==> config.mk <==
export PLATFORM = ihp-sg13g2
export DESIGN_NAME = prog_loader
export DESIGN_NICKNAME = d
export VERILOG_FILES = /design/src/rtl/batam_loader_pkg.sv /design/src/rtl/loader_timeout.sv /design/src/rtl/prog_loader.sv
export SDC_FILE = /design/constraint.sdc
export NUM_CORES = 1
export LEC_CHECK = 0
export BUFFER_PORTS_ARGS = -buffer_cell sg13g2_buf_2
export CAP_MARGIN = 20
export CORE_MARGIN = 20
export CORE_UTILIZATION = 59
export DETAILED_ROUTE_END_ITERATION = 8
export GPL_TIMING_DRIVEN = 1
export PLACE_DENSITY = 0.81
export SLEW_MARGIN = 30
export SYNTH_ARGS = -nofsm -noshare
export SYNTH_HDL_FRONTEND = slang
export SYNTH_SLANG_ARGS = --single-unit
==> constraint.sdc <==
create_clock -name CLK -period 1.8 [get_ports CLK]
set_input_delay 0.18 -clock CLK [delete_from_list [all_inputs] [get_ports CLK]]
set_output_delay 0.18 -clock CLK [all_outputs]
set_load 0.02 [all_outputs]
==> src/rtl/batam_loader_pkg.sv <==
// Shared types and constants for the bat_amateur program loader.
package batam_loader_pkg;

   typedef enum logic [3:0] {
      S_IDLE,
      S_SYNC,
      S_LEN_HI,
      S_LEN_LO,
      S_DATA_HI,
      S_DATA_LO,
      S_WRITE,
      S_CSUM,
      S_RELEASE,
      S_DONE,
      S_ERROR
   } state_e;

   localparam logic [7:0] DEF_SYNC_BYTE = 8'hA5;

   // Level on RAM_RW that selects a write cycle on the core RAM.
   localparam logic RAM_RW_WRITE = 1'b1;

endpackage

==> src/rtl/loader_timeout.sv <==
// Idle-cycle counter: counts enabled cycles since the last clear and flags
// expiry once LIMIT idle cycles have elapsed.
module loader_timeout #(
   parameter int LIMIT = 100000
) (
   input  logic clk,
   input  logic rst,
   input  logic clr,
   input  logic en,
   output logic expired
);

   localparam int CW = $clog2(LIMIT + 1);

   logic [CW-1:0] cnt_q, cnt_d;
   logic          at_limit;

   assign at_limit = (cnt_q >= CW'(LIMIT - 1));
   assign expired  = en & at_limit;

   // Next count: clear wins, otherwise count enabled cycles and saturate.
   always_comb begin
      cnt_d = cnt_q;
      if (clr) begin
         cnt_d = '0;
      end else if (en && !at_limit) begin
         cnt_d = cnt_q + CW'(1);
      end
   end

   // Count register.
   always_ff @(posedge clk) begin
      if (rst) cnt_q <= '0;
      else     cnt_q <= cnt_d;
   end

endmodule

==> src/rtl/prog_loader.sv <==
// Framed serial program loader: hunts for sync, reads a word count, writes
// big-endian words into core RAM while the core is halted, verifies an XOR
// checksum and then boots the core with a reset pulse.
module prog_loader
   import batam_loader_pkg::*;
#(
   parameter logic [15:0] BASE_ADDR  = 16'h0000,
   parameter logic [7:0]  SYNC_BYTE  = DEF_SYNC_BYTE,
   parameter int          RST_CYCLES = 4,
   parameter int          TIMEOUT    = 100000
) (
   input  logic        CLK,
   input  logic        RST,
   input  logic        START,
   input  logic [7:0]  RX_DATA,
   input  logic        RX_VALID,
   output logic        RX_READY,
   output logic [15:0] ADDRESS,
   output logic [15:0] DATA_OUT,
   output logic        DATA_OE,
   output logic        RAM_EN,
   output logic        RAM_RW,
   output logic        HALT,
   output logic        CORE_RST,
   output logic        BUSY,
   output logic        DONE,
   output logic        ERR
);

   localparam int RW = $clog2(RST_CYCLES + 1);

   state_e          state_q, state_d;
   logic [15:0]     len_q, len_d;
   logic [15:0]     idx_q, idx_d;
   logic [7:0]      hi_q, hi_d;
   logic [15:0]     word_q, word_d;
   logic [7:0]      csum_q, csum_d;
   logic [RW-1:0]   rel_q, rel_d;

   logic            rx_ready_q, rx_ready_d;
   logic [15:0]     address_q, address_d;
   logic [15:0]     data_out_q, data_out_d;
   logic            data_oe_q, data_oe_d;
   logic            ram_en_q, ram_en_d;
   logic            ram_rw_q, ram_rw_d;
   logic            halt_q, halt_d;
   logic            core_rst_q, core_rst_d;
   logic            busy_q, busy_d;
   logic            done_q, done_d;
   logic            err_q, err_d;

   logic            fire;
   logic            tmo_en, tmo_clr, tmo_exp;

   // RX_READY is a registered decode of the current state, so it gates the
   // handshake directly.
   assign fire = RX_VALID & rx_ready_q;

   // Timeout runs while waiting for frame bytes; WRITE freezes it, and every
   // accepted byte or any state outside the frame body restarts it.
   assign tmo_en  = (state_q == S_LEN_HI)  || (state_q == S_LEN_LO) ||
                    (state_q == S_DATA_HI) || (state_q == S_DATA_LO) ||
                    (state_q == S_CSUM);
   assign tmo_clr = fire || !(tmo_en || (state_q == S_WRITE));

   loader_timeout #(.LIMIT(TIMEOUT)) u_timeout (
      .clk     (CLK),
      .rst     (RST),
      .clr     (tmo_clr),
      .en      (tmo_en),
      .expired (tmo_exp)
   );

   // Next-state, datapath updates, and next output values decoded from the
   // next state so every output is a flop that tracks the current state.
   always_comb begin
      state_d    = state_q;
      len_d      = len_q;
      idx_d      = idx_q;
      hi_d       = hi_q;
      word_d     = word_q;
      csum_d     = csum_q;
      rel_d      = rel_q;

      case (state_q)
         S_IDLE: begin
            if (START) state_d = S_SYNC;
         end
         S_SYNC: begin
            if (fire && (RX_DATA == SYNC_BYTE)) begin
               state_d = S_LEN_HI;
               csum_d  = '0;
               idx_d   = '0;
            end
         end
         S_LEN_HI: begin
            if (fire) begin
               len_d[15:8] = RX_DATA;
               csum_d      = csum_q ^ RX_DATA;
               state_d     = S_LEN_LO;
            end
         end
         S_LEN_LO: begin
            if (fire) begin
               len_d[7:0] = RX_DATA;
               csum_d     = csum_q ^ RX_DATA;
               state_d    = ({len_q[15:8], RX_DATA} == 16'd0) ? S_ERROR : S_DATA_HI;
            end
         end
         S_DATA_HI: begin
            if (fire) begin
               hi_d    = RX_DATA;
               csum_d  = csum_q ^ RX_DATA;
               state_d = S_DATA_LO;
            end
         end
         S_DATA_LO: begin
            if (fire) begin
               word_d  = {hi_q, RX_DATA};
               csum_d  = csum_q ^ RX_DATA;
               state_d = S_WRITE;
            end
         end
         S_WRITE: begin
            idx_d   = idx_q + 16'd1;
            state_d = ((idx_q + 16'd1) == len_q) ? S_CSUM : S_DATA_HI;
         end
         S_CSUM: begin
            if (fire) begin
               state_d = (RX_DATA == csum_q) ? S_RELEASE : S_ERROR;
               rel_d   = '0;
            end
         end
         S_RELEASE: begin
            if (rel_q == RW'(RST_CYCLES - 1)) state_d = S_DONE;
            else                              rel_d   = rel_q + RW'(1);
         end
         S_DONE: begin
            state_d = S_IDLE;
         end
         S_ERROR: begin
            if (START) state_d = S_SYNC;
         end
         default: state_d = S_IDLE;
      endcase

      // An accepted byte always beats an expiring idle count.
      if (tmo_exp && !fire) state_d = S_ERROR;

      rx_ready_d = (state_d == S_SYNC)    || (state_d == S_LEN_HI) ||
                   (state_d == S_LEN_LO)  || (state_d == S_DATA_HI) ||
                   (state_d == S_DATA_LO) || (state_d == S_CSUM);
      halt_d     = (state_d != S_IDLE) && (state_d != S_DONE);
      busy_d     = (state_d != S_IDLE) && (state_d != S_ERROR);
      core_rst_d = (state_d == S_RELEASE);
      done_d     = (state_d == S_DONE);
      err_d      = (state_d == S_ERROR);
      data_oe_d  = (state_d == S_WRITE);
      ram_en_d   = (state_d == S_WRITE);
      ram_rw_d   = (state_d == S_WRITE) ? RAM_RW_WRITE : ~RAM_RW_WRITE;
      address_d  = (state_d == S_WRITE) ? (BASE_ADDR + idx_d) : 16'd0;
      data_out_d = (state_d == S_WRITE) ? word_d : 16'd0;
   end

   // State, datapath and output registers.
   always_ff @(posedge CLK) begin
      if (RST) begin
         state_q    <= S_IDLE;
         len_q      <= '0;
         idx_q      <= '0;
         hi_q       <= '0;
         word_q     <= '0;
         csum_q     <= '0;
         rel_q      <= '0;
         rx_ready_q <= 1'b0;
         address_q  <= '0;
         data_out_q <= '0;
         data_oe_q  <= 1'b0;
         ram_en_q   <= 1'b0;
         ram_rw_q   <= 1'b0;
         halt_q     <= 1'b0;
         core_rst_q <= 1'b0;
         busy_q     <= 1'b0;
         done_q     <= 1'b0;
         err_q      <= 1'b0;
      end else begin
         state_q    <= state_d;
         len_q      <= len_d;
         idx_q      <= idx_d;
         hi_q       <= hi_d;
         word_q     <= word_d;
         csum_q     <= csum_d;
         rel_q      <= rel_d;
         rx_ready_q <= rx_ready_d;
         address_q  <= address_d;
         data_out_q <= data_out_d;
         data_oe_q  <= data_oe_d;
         ram_en_q   <= ram_en_d;
         ram_rw_q   <= ram_rw_d;
         halt_q     <= halt_d;
         core_rst_q <= core_rst_d;
         busy_q     <= busy_d;
         done_q     <= done_d;
         err_q      <= err_d;
      end
   end

   assign RX_READY = rx_ready_q;
   assign ADDRESS  = address_q;
   assign DATA_OUT = data_out_q;
   assign DATA_OE  = data_oe_q;
   assign RAM_EN   = ram_en_q;
   assign RAM_RW   = ram_rw_q;
   assign HALT     = halt_q;
   assign CORE_RST = core_rst_q;
   assign BUSY     = busy_q;
   assign DONE     = done_q;
   assign ERR      = err_q;

endmodule

; ---- Word-level counts from Yosys, hierarchy flattened
; Index checks and enable logic that the tools add are counted.
[classes]
n_lt_le_gt_ge = 1
bitwise = 4
addsub = 3
reduce_logical = 33
muxes = 24
n_eq_ne = 29
[ops]
columns = cell, n
row1 = $mux 16, 3
row2 = $mux 4, 10
row3 = $pmux 4 s9, 1
row4 = $eq 4x3->1 const B, 8
row5 = $pmux 16 s2, 1
row6 = $eq 4x4->1 const B, 5
row7 = $add 17x1->17 const B, 1
row8 = $ge 17x17->1 const B, 1
row9 = $add 16x1->16 const B, 1
row10 = $eq 16x16->1, 1
row11 = $eq 4x2->1 const B, 4
row12 = $logic_not 16->1, 1
row13 = $mux 8, 2
row14 = $pmux 8 s2, 1
row15 = $logic_or 1x1->1, 11
row16 = $eq 4x1->1 const B, 2
row17 = $eq 8x8->1, 1
row18 = $eq 8x8->1 const B, 1
row19 = $ne 4x4->1 const B, 2
row20 = $xor 8x8->8, 1
row21 = $mux 3, 2
row22 = $ne 2x2->1 const B, 3
row23 = $pmux 3 s2, 1
row24 = $reduce_and 2->1, 3
row25 = 15 further kinds, 27
[word_totals]
inputBits = 12
word_cells = 113
out_inout_bits = 41
regBits = 128

; ---- Longest topological paths before layout
; Gate-level depths: netlist of the first run.
[depth]
ltp_word = 14
depth_mapped = 9
ltp_nobuf = 6

; ---- By module
; Synthesis of the first run repeated with hierarchy kept, for this count alone.
[unflattened]
cells_unflattened = 656
hier_area_um2 = 10759.3
[modules_own_cells]
columns = mod, n_inst, seq_area_each_um2, cells_each, area_each_um2
row1 = prog_loader, 1, 4604.9, 532, 8863.2
row2 = loader_timeout, 1, 832.8, 124, 1896.0

; ---- Least setup slack after synthesis of the first run
; No wires, ideal clock.
[synth_path]
kind = reg2reg
from = register u_timeout.cnt_q[11]
to = register core_rst_q (netlist: CORE_RST)
period_less_slack_ns = 1.323
arrival_ns = 1.204
required_time_ns = 1.681
path_buffers = 1
path_stages_with_launch = 8
setup_ns = 0.119
setup_slack_ns = 0.477
cell_sequence = dfrbpq_1 -> or4_1 -> nor4_2 -> a221oi_1 -> buf_4 -> a221oi_1 -> and3_1 -> nor2b_2
[synth_via]
elab_chain_len = 5
[synth_lines]
columns = element, line
row1 = start: declaration, loader_timeout.sv:15  ; logic [CW-1:0] cnt_q, cnt_d;
row2 = start signal: assignment, loader_timeout.sv:34  ; else cnt_q <= cnt_d;
row3 = $ge 17x17->1, loader_timeout.sv:18  ; assign at_limit = (cnt_q >= CW'(LIMIT - 1));
row4 = $and 1x1->1, loader_timeout.sv:19  ; assign expired = en & at_limit;
row5 = $logic_and 1x1->1, prog_loader.sv:148  ; if (tmo_exp && !fire) state_d = S_ERROR;
row6 = $mux 4, prog_loader.sv:148
row7 = $eq 4x4->1, prog_loader.sv:155  ; core_rst_d = (state_d == S_RELEASE);
row8 = end signal: assignment, prog_loader.sv:201  ; core_rst_q <= core_rst_d;
row9 = end: declaration, prog_loader.sv:47  ; logic core_rst_q, core_rst_d;
; Every way passes these cells.
; A chain may end at the register's enable or synchronous reset.

; ---- Worst setup path after layout of the first run
[layout_path]
from = register state_q[2]
to = register core_rst_q (netlist: CORE_RST)
[layout_via]
elab_chain_len = 9
elab_cells_between_ends = 28
classes_between = eq/ne: 10 / mux: 10 / bitwise: 1 / reduce/logical: 7
[layout_lines]
columns = element, line
row1 = start: declaration, prog_loader.sv:32  ; state_e state_q, state_d;
row2 = start signal: assignment, prog_loader.sv:187  ; state_q <= state_d;
row3 = $eq 4x2->1, "prog_loader.sv:61, prog_loader.sv:85"
row4 = $logic_or 1x1->1 (2 in a row), prog_loader.sv:61  ; assign tmo_en = (state_q == S_LEN_HI) || (state_q == S_LEN_LO) ||
row5 = $logic_or 1x1->1 (2 in a row), prog_loader.sv:62  ; (state_q == S_DATA_HI) || (state_q == S_DATA_LO) ||
row6 = $and 1x1->1, loader_timeout.sv:19
row7 = $logic_and 1x1->1, prog_loader.sv:148
row8 = $mux 4 (*), prog_loader.sv:148
row9 = $eq 4x4->1 (*), prog_loader.sv:155
; Every way passes the cells marked *; elsewhere a longest branch is shown, timed or not.

==> flow_summary.json, run 1 <==
{
  "worst_r2r_path_depth": 7,
  "grt_pass1_wl_um": 29800,
  "vias_per_cell": 5.96,
  "antenna_found_initial": 0,
  "ys_ff_latch": 111,
  "path_class": "flip-flop to flip-flop",
  "violations": "fanout limit",
  "finalCriticalPeriod_ns": 1.55,
  "pin_count": 53,
  "maxCapViolations": 0,
  "final_hold_viol_count": 0,
  "nFillCells": 792,
  "cts.htree.levels": 4,
  "drc": 0,
  "crit_fanout": 7,
  "grt_pass1_vias": 4764,
  "dp_hpwl_um": 14300,
  "wl_per_cell_um": 22.2,
  "die_area_sq_um": 30400,
  "layout-drive-gt1-share_pct": 10.8,
  "die_w_um": 174,
  "tritoncts": "done",
  "drv_slew": 0,
  "max_freq_ghz": 0.645,
  "ant_nets": 0,
  "dp_cells": 801,
  "placementRows": 34,
  "drv_fanout": 1,
  "relSlewSlack_pct": 84.7,
  "track_usage_pct": 8.21,
  "layout_common_cells": "dfrbpq_1, tiehi, nand2_1",
  "critPathArrivalTime_ns": 1.77,
  "tightest_slew_ns": 0.384,
  "ir_worst_vdd_v": 0.0171,
  "fin_crit_sh_pct": 86.2,
  "totalWireLength_um": 18200,
  "cp.required_ns": 2.02,
  "fin_cells": 821,
  "cts-buffers-inserted": 17,
  "skew_ns": 0.00459,
  "core_sq_um": 17200,
  "powerDensity_nw_per_um2": 387,
  "holdCritPathClass": "primary input to flip-flop",
  "worstSkewPairLatency_ns": 0.33,
  "p_leak_nw": 374,
  "setup_tns_ns": 0,
  "cts_resized": 0,
  "synth_top_area_share_pct": 51.1,
  "clk_path_buf_depth": 2,
  "yosys-top-cells-area": "dfrbpq_1, a21oi_1, nand2_1",
  "synth_cells": 651,
  "nNetsFinal": 834,
  "setup_viol": 0,
  "cts-root-buf": "buf_4",
  "grt_max_degree": 17,
  "holdPathStages": 2,
  "syn_to_final_growth_pct": 14.2,
  "die_y_um": 174,
  "yosysTopAreaCell": "dfrbpq_1",
  "syn_area_sq_um": 10600,
  "io_buffers": 52,
  "yosysWarnings": 1,
  "synth_cell_types": 35,
  "avgSynthCellArea_sq_um": 16.4,
  "clk_pin_slew_worst_paths_ns": 0.04,
  "cp-start-kind": "flip-flop",
  "tapCellCount": 0,
  "drtIter0Drc": 286,
  "initial_utilization_pct": 61.9,
  "gp_congestion": 0.509,
  "vias": 4897,
  "rsz0062_at_grt": "no",
  "yosysSeqAreaShare_pct": 51.1,
  "antenna_cells": 0,
  "first_pass_iters": 5,
  "cts_sinks": 111,
  "final_util_pct": 70.6,
  "crit_path_end_kind": "flip-flop",
  "grt-ovfl-total": 0,
  "status": "finished, violations left"
}
==> stage by stage <==
| stage | worst slack (ns) | area [sq um] | hold slack (ns) | total power [mW] |
|---|---|---|---|---|
| 2_1_floorplan | 0.477 | 11400 | 0.255 | 3.47 |
| 5_1_grt | 0.102 | 12200 | 0.0257 | 4.84 |
| 3_5_place_dp | 0.132 | 11700 | 0.260 | 3.49 |
| 4_1_cts | 0.130 | 12100 | 0.0331 | 4.74 |
| 3_3_place_gp | 0.285 | 11700 | 0.260 | 3.49 |
| 6_report | 0.248 | 12200 | 0.0569 | 4.71 |
==> kinds of logic (layout without fill, tap and decap cells) <==
kind of cell           Yosys count  in the layout  share of synthesized area (%)
AND/OR/NAND/NOR                304            304                           26.7
buffers and inverters           82            142                           6.12
flip-flops                     111            111                           51.1
multiplexers                     6              6                           1.02
XOR/XNOR                        35             35                           4.77
AO/OA/AOI/OAI                  112            112                           10.2
other                            1            111                         0.0682
==> Yosys cell counts <==
library cell  count
nor2b_2           2
buf_1            30
dfrbpq_1        111
a22oi_1          12
or2_1             6
nand4_1          15
nor3_1           22
xor2_1            9
a21oi_2           1
nand3b_1         13
tiehi             1
nor3_2            2
buf_4             7
nand2b_2          1
xnor2_1          26
o21ai_1          31
or4_1             4
nor4_1           18
a21oi_1          58
nand3_1          17
nand2b_1          3
inv_1            21
buf_2            24
a21o_1            5
and4_1            3
mux2_1            6
nand2_2           2
and2_1           35
nor2b_1          22
nor4_2            8
and3_1            5
nor2_1           53
a221oi_1          5
nand2_1          69
or3_1             4
==> cell type report <==
class / instances / area (sq um) / area share [%]
Sequential cell: 111 / 5440 / 44.7
Multi-Input combinational cell: 457 / 4550 / 37.4
Timing Repair Buffer: 103 / 849 / 6.99
Tie cell: 111 / 806 / 6.63
Clock buffer: 17 / 392 / 3.22
Inverter: 21 / 114 / 0.940
Clock inverter: 1 / 5.44 / 0.0448
==> registers in the layout, indices dropped and copies added, names as in the netlist <==
| signal | flops |
|---|---|
| DATA_OUT | 16 |
| RAM_EN | 1 |
| CORE_RST | 1 |
| csum_q | 8 |
| BUSY | 1 |
| state_q | 4 |
| DONE | 1 |
| len_q | 16 |
| u_timeout.cnt_q | 17 |
| ADDRESS | 16 |
| RX_READY | 1 |
| hi_q | 8 |
| idx_q | 16 |
| HALT | 1 |
| ERR | 1 |
| rel_q | 3 |
==> timing repair <==
item,CTS,global route
setup buffers,0,2
hold endpoints to repair,0,0
endpoints found under the setup margin,0,6
hold buffers,0,0
==> routing by layer <==
metal / part of all wire, % / GRT usage (%) / wire (um) / vias to the layer above
Metal3: 41 / 11.9 / 7460 / 182
Metal5: 0.31 / 0 / 57 / -
Metal2: 53 / 21.9 / 9710 / 2183
Metal1: - / - / - / 2523
Metal4: 5.4 / 0.251 / 982 / 9
==> worst paths after layout <==
kind               from     endpoint  slack [ns]
max          state_q[2]     CORE_RST        0.25
min          RX_DATA[5]  DATA_OUT[5]        0.06
max reg2reg  state_q[2]     CORE_RST        0.25
min reg2reg     hi_q[1]  DATA_OUT[9]        0.27
==> critical path: stages, from the launching register on <==
cell,delay [ns]
dfrbpq_1,0.26
buf_2,0.16
xnor2_1,0.13
or3_1,0.13
a21oi_1,0.07
nor4_1,0.35
and3_1,0.23
nor2b_2,0.11
==> where the power goes <==
group          internal [mW]  switching (mW)
Clock                  0.672           0.572
Sequential              3.34         0.00313
Combinational         0.0339          0.0852
Total                   4.04           0.661
No activity file was read; power rests on OpenSTA's default activity.
==> run 2, diff against run 1 <==
- ABC_AREA: not set -> 1
- CORE_UTILIZATION: 59 -> 58
==> flow_summary.json, run 2 <==
{
  "status": "finished, violations left",
  "violations": "fanout limit, setup timing",
  "fin_cells": 876,
  "cp.required_ns": 2.02,
  "final_hold_viol_count": 0,
  "gp_congestion": 0.512,
  "cp_cell_sequence": "nand3_1 > nor3_2 > nand4_1 > buf_2 > nor3_2 > nand3_1 > buf_4 > nor3_2 > buf_1 > nand3_1 > nand3_1 > nand2_1 > nand3_1 > buf_1 > nand2_2 > inv_2 > nand2_2 > buf_1 > nor2b_1",
  "crit_top_cell": "nand3_1",
  "critical-path-max-stage-delay_ns": 0.20,
  "nNetsFinal": 889,
  "setup_ws_ns": -0.225,
  "layout-drive-gt1-share_pct": 12.7,
  "p_seq_share_pct": 70.9,
  "yosysSeqAreaShare_pct": 56.4,
  "route.metal4.wl_um": 631,
  "grt_pass1_wl_um": 27700,
  "synth_cell_types": 25,
  "cp-start-kind": "flip-flop",
  "reg2reg_setup_slack_ns": -0.23,
  "worstSkewPairLatency_ns": 0.34,
  "skew_ns": 0.00771,
  "io_buffers": 52,
  "crit_path_end_kind": "flip-flop",
  "antenna_found_initial": 0,
  "muxShareOfSynthArea_pct": 0,
  "synth_xor_area_share_pct": 3.76,
  "cts.htree.levels": 4,
  "setup_viol": 7,
  "initial_utilization_pct": 60.1,
  "regMostFlops": "u_timeout.cnt_q",
  "yosys-top-cells-count": "dfrbpq_1, nor2_1, nand2_1",
  "tapCellCount": 0,
  "drv_slew": 0,
  "nFillCells": 730,
  "cts-buffers-inserted": 17,
  "die_w_um": 169,
  "antenna_cells": 0,
  "yosys-top-cells-area": "dfrbpq_1, nor2_1, nand2_1",
  "holdCritPathClass": "primary input to flip-flop",
  "p_leak_nw": 314,
  "p_sw_mw": 0.669,
  "combinationalPowerShare_pct": 2.7,
  "track_usage_pct": 8.26,
  "multi_input_area_sq_um": 3610,
  "vias": 4623,
  "yosysTopAreaCell": "dfrbpq_1",
  "swShare_pct": 14.2,
  "layout_common_cells": "tiehi, dfrbpq_1, nor2_1",
  "routedLengthmetal2_um": 9580,
  "dp_hpwl_um": 13500,
  "totalWireLength_um": 17600,
  "cts_sinks": 111,
  "yosysWarnings": 1,
  "tightest_slew_ns": 0.349,
  "pin_count": 53,
  "synth_cells": 622,
  "routed.top_layer": "Metal5",
  "internal_power_mw": 4.05,
  "ys_ff_latch": 111,
  "maxCapViolations": 0,
  "synth_comb_area_leader": "simple AND/OR/NAND/NOR gates",
  "core_sq_um": 16000,
  "synth-compound-area-share_pct": 8.86,
  "rsz0062_at_grt": "yes",
  "die_y_um": 169,
  "first_pass_iters": 5,
  "clk_path_buf_depth": 2,
  "finalCriticalPeriod_ns": 2.03,
  "syn_to_final_growth_pct": 23.8,
  "ant_nets": 0,
  "powerDensity_nw_per_um2": 395,
  "relSlewSlack_pct": 86.1,
  "hold_ws_ns": 0.0418,
  "dr_wl_metal3_um": 7350,
  "die_area_sq_um": 28500,
  "final_common_cell": "tiehi",
  "avgSynthCellArea_sq_um": 15.5,
  "drtIter0Drc": 200,
  "cts-root-buf": "buf_4",
  "synth.most_common_cell": "dfrbpq_1",
  "ir_worst_vdd_v": 0.00361,
  "vias_per_cell": 5.28,
  "tritoncts": "done",
  "seqCellArea_sq_um": 5450,
  "clkPwrFrac_pct": 26.4,
  "grt_pass1_vias": 4599,
  "critPathArrivalTime_ns": 2.24,
  "grt-ovfl-total": 0,
  "synth_ff_type": "dfrbpq_1",
  "wl_per_cell_um": 20.1,
  "max_freq_ghz": 0.494,
  "cp_slowest_cell": "dfrbpq_1",
  "synth_top_area_share_pct": 56.4,
  "largest_reg_flops": 17,
  "placementRows": 33,
  "fin_crit_sh_pct": 113,
  "clk_pin_slew_worst_paths_ns": 0.04,
  "drc": 0,
  "path_class": "flip-flop to flip-flop",
  "syn_area_sq_um": 9640,
  "synth-simple-area-share_pct": 23.9,
  "drv_fanout": 1,
  "crit_fanout": 4,
  "dp_cells": 832,
  "grt_max_degree": 17
}
## run 2: changes by cell type after synthesis, moves of 12 or more
cell and delta:
and2_1 -30, a21oi_1 -17, nand2_1 +19, buf_2 -23, nor2b_1 -12, inv_1 +65, nor2_1 +48
## run 2: final cells by class
type | count | area share, %
Clock buffer | 17 | 3.28
Inverter | 86 | 3.97
Timing Repair Buffer | 150 | 10.1
Sequential cell | 111 | 45.6
Multi-Input combinational cell | 400 | 30.2
Tie cell | 111 | 6.75
Clock inverter | 1 | 0.0456
## run 2: per-stage QoR
stage	area [sq um]	utilization (%)	setup slack (ns)	total power [mW]	setup TNS, ns
5_1_grt	11900	74.4	-0.458	4.83	-3.13
3_5_place_dp	11200	70.0	-0.236	3.50	-1.22
4_1_cts	11700	72.8	-0.233	4.74	-1.41
6_report	11900	74.4	-0.225	4.72	-1.31
3_3_place_gp	11200	70.0	-0.0197	3.50	-0.0698
2_1_floorplan	10400	-	-0.0454	3.46	-0.107
## run 2: cell families (layout without fill, tap and decap cells)
logic type | Yosys count | count (layout)
AO/OA/AOI/OAI | 90 | 90
XOR/XNOR | 25 | 25
buffers and inverters | 110 | 254
flip-flops | 111 | 111
other | 1 | 111
AND/OR/NAND/NOR | 285 | 285
## run 2: worst paths after layout
path / start / endpoint / cells past startpoint
setup / recovery: idx_q[0] / CORE_RST / 19
hold / removal: RST / len_q[14] / 2
setup reg to reg: idx_q[0] / CORE_RST / 19
hold reg to reg: hi_q[4] / DATA_OUT[12] / 2
## run 2: power by group through the flow
stage	clock network, mW	logic [mW]	registers (mW)
2_1_floorplan	0	0.0720	3.39
3_3_place_gp	0	0.115	3.38
3_5_place_dp	0	0.118	3.38
4_1_cts	1.28	0.119	3.34
5_1_grt	1.35	0.141	3.34
6_report	1.24	0.126	3.34
## run 2: routing by layer
metal | track usage [%] | vias to the layer above
Metal4 | 0 | 2
Metal3 | 12.6 | 137
Metal2 | 21.5 | 2002
Metal1 | - | 2482
Metal5 | 0 | -
## run 2: critical path: cells and delay by family, from the launching register on
kind | cells | cell delay, ns
AND/OR/NAND/NOR | 13 | 1.19
buffers and inverters | 6 | 0.54
flip-flops | 1 | 0.20
## run 2: repair_timing
action                                  CTS  global route
resized for setup                         5            27
setup buffers                             7            20
hold buffers                              0             0
endpoints found under the setup margin    7            24
pin swaps                                 1            13
==> run 3, diff against run 2 <==
- SETUP_SLACK_MARGIN: not set -> 0.4
==> flow_summary.json, run 3 (synthesis results as in run 2) <==
{
  "cp_slowest_cell": "nor3_2",
  "worstSkewPairLatency_ns": 0.34,
  "layout-drive-gt1-share_pct": 22.3,
  "drc": 0,
  "final_hold_viol_count": 0,
  "cts_sinks": 111,
  "antenna_cells": 0,
  "grt-ovfl-total": 0,
  "cts-buffers-inserted": 17,
  "clk_pin_slew_worst_paths_ns": 0.04,
  "die_y_um": 169,
  "die_w_um": 169,
  "ir_worst_vdd_v": 0.0159,
  "fin_crit_sh_pct": 117,
  "setup_tns_ns": -2.25,
  "dpl_cell_area_sq_um": 11200,
  "wl_per_cell_um": 23.7,
  "track_usage_pct": 9.25,
  "drtIter0Drc": 356,
  "setup_viol": 16,
  "largest_reg_flops": 17,
  "crit_path_end_kind": "flip-flop",
  "drv_slew": 0,
  "p_leak_nw": 291,
  "core_sq_um": 16000,
  "vias": 5202,
  "final_common_cell": "tiehi",
  "cts_hold_buffers": 0,
  "layout_common_cells": "tiehi, dfrbpq_1, buf_1",
  "regMostFlops": "u_timeout.cnt_q",
  "tritoncts": "done",
  "die_area_sq_um": 28500,
  "crit_fanout": 4,
  "rsz0062_at_grt": "yes",
  "placementRows": 33,
  "drv_fanout": 1,
  "holdCritPathClass": "primary input to flip-flop",
  "grt_max_degree": 17,
  "antenna_found_initial": 0,
  "max_freq_ghz": 0.474,
  "cp_cell_sequence": "nand3_1 > nor3_2 > nand4_1 > nor3_2 > nand3_1 > nor3_2 > nand2_1 > nand2_1 > nand3_1 > nand2_1 > nand3_1 > buf_1 > nand2_2 > inv_2 > nand2_2 > nand2_1 > a21oi_1",
  "grt_pass1_wl_um": 30700,
  "skew_ns": 0.00666,
  "cts-root-buf": "buf_4",
  "setup_ws_ns": -0.310,
  "cp.required_ns": 2.00,
  "pin_count": 53,
  "worst-path-buf-inv": 2,
  "stdcell_area_sq_um": 12800,
  "totalWireLength_um": 21600,
  "path_class": "flip-flop to flip-flop",
  "powerDensity_nw_per_um2": 371,
  "finalCriticalPeriod_ns": 2.11,
  "initial_utilization_pct": 60.1,
  "tapCellCount": 0,
  "grt_pass1_vias": 4849,
  "dp_hpwl_um": 13100,
  "syn_to_final_growth_pct": 32.4,
  "critPathArrivalTime_ns": 2.31,
  "critical-path-max-stage-delay_ns": 0.20,
  "status": "finished, violations left",
  "final_util_pct": 79.6,
  "io_buffers": 52,
  "relSlewSlack_pct": 89.2,
  "violations": "fanout limit, setup timing",
  "vias_per_cell": 5.71,
  "dpl_worst_slack_ns": -0.215,
  "power_mw": 4.74,
  "critPathTopFamily": "simple AND/OR/NAND/NOR gates",
  "maxCapViolations": 0,
  "nNetsFinal": 924,
  "cts.htree.levels": 4,
  "cp-start-kind": "flip-flop",
  "tightest_slew_ns": 0.271,
  "clk_path_buf_depth": 2,
  "ant_nets": 0,
  "first_pass_iters": 4,
  "gp_congestion": 0.509
}
==> run 3: cell types whose count changed in the layout (fill, tap and decap cells not counted), sizes merged <==
| cell | previous run | this run |
|---|---|---|
| buf | 167 | 202 |
==> run 3: area by class of cell <==
type	instances	area, sq um
clock inverters	1	5.44
repair buffers	185	1750
flip-flops and latches	111	5440
multi-input cells	400	3880
inverters	86	492
fillers	617	3270
clock buffers	17	392
tie cells	111	806
==> run 3: where the power goes <==
part           internal (mW)  switching (mW)
Combinational         0.0344           0.102
Sequential              3.34         0.00381
Clock                  0.673           0.583
==> run 3: per-layer routing <==
layer   GRT usage, %  up-vias  part of all wire [%]  wire length [um]
Metal5             0        -                 0.093                20
Metal4         0.803        6                    11              2450
Metal3          12.6      371                    37              7990
Metal2          25.2     2277                    52             11200
Metal1             -     2548                     -                 -
==> run 3: repair_timing <==
| item | CTS | global route |
|---|---|---|
| endpoints found under the setup margin | 56 | 93 |
| hold endpoints to repair | 0 | 0 |
| gates resized for setup | 62 | 72 |
| setup buffers | 60 | 13 |
| pin swaps | 24 | 37 |
==> run 3: per-stage QoR <==
stage | hold slack (ns) | cells
after CTS | 0.0251 | 898
final | 0.0464 | 911
after global placement | 0.266 | 820
after detailed placement | 0.270 | 820
after global routing | 0.0245 | 911
after floorplan | 0.254 | 732
==> run 3: path summary, 6_finish.rpt <==
path	cells past startpoint	start	endpoint	slack, ns
worst max-delay path	17	idx_q[2]	RX_READY	-0.31
worst min-delay path	2	RST	rel_q[2]	0.05
worst max register to register	17	idx_q[2]	RX_READY	-0.31
worst min register to register	2	hi_q[7]	DATA_OUT[15]	0.28
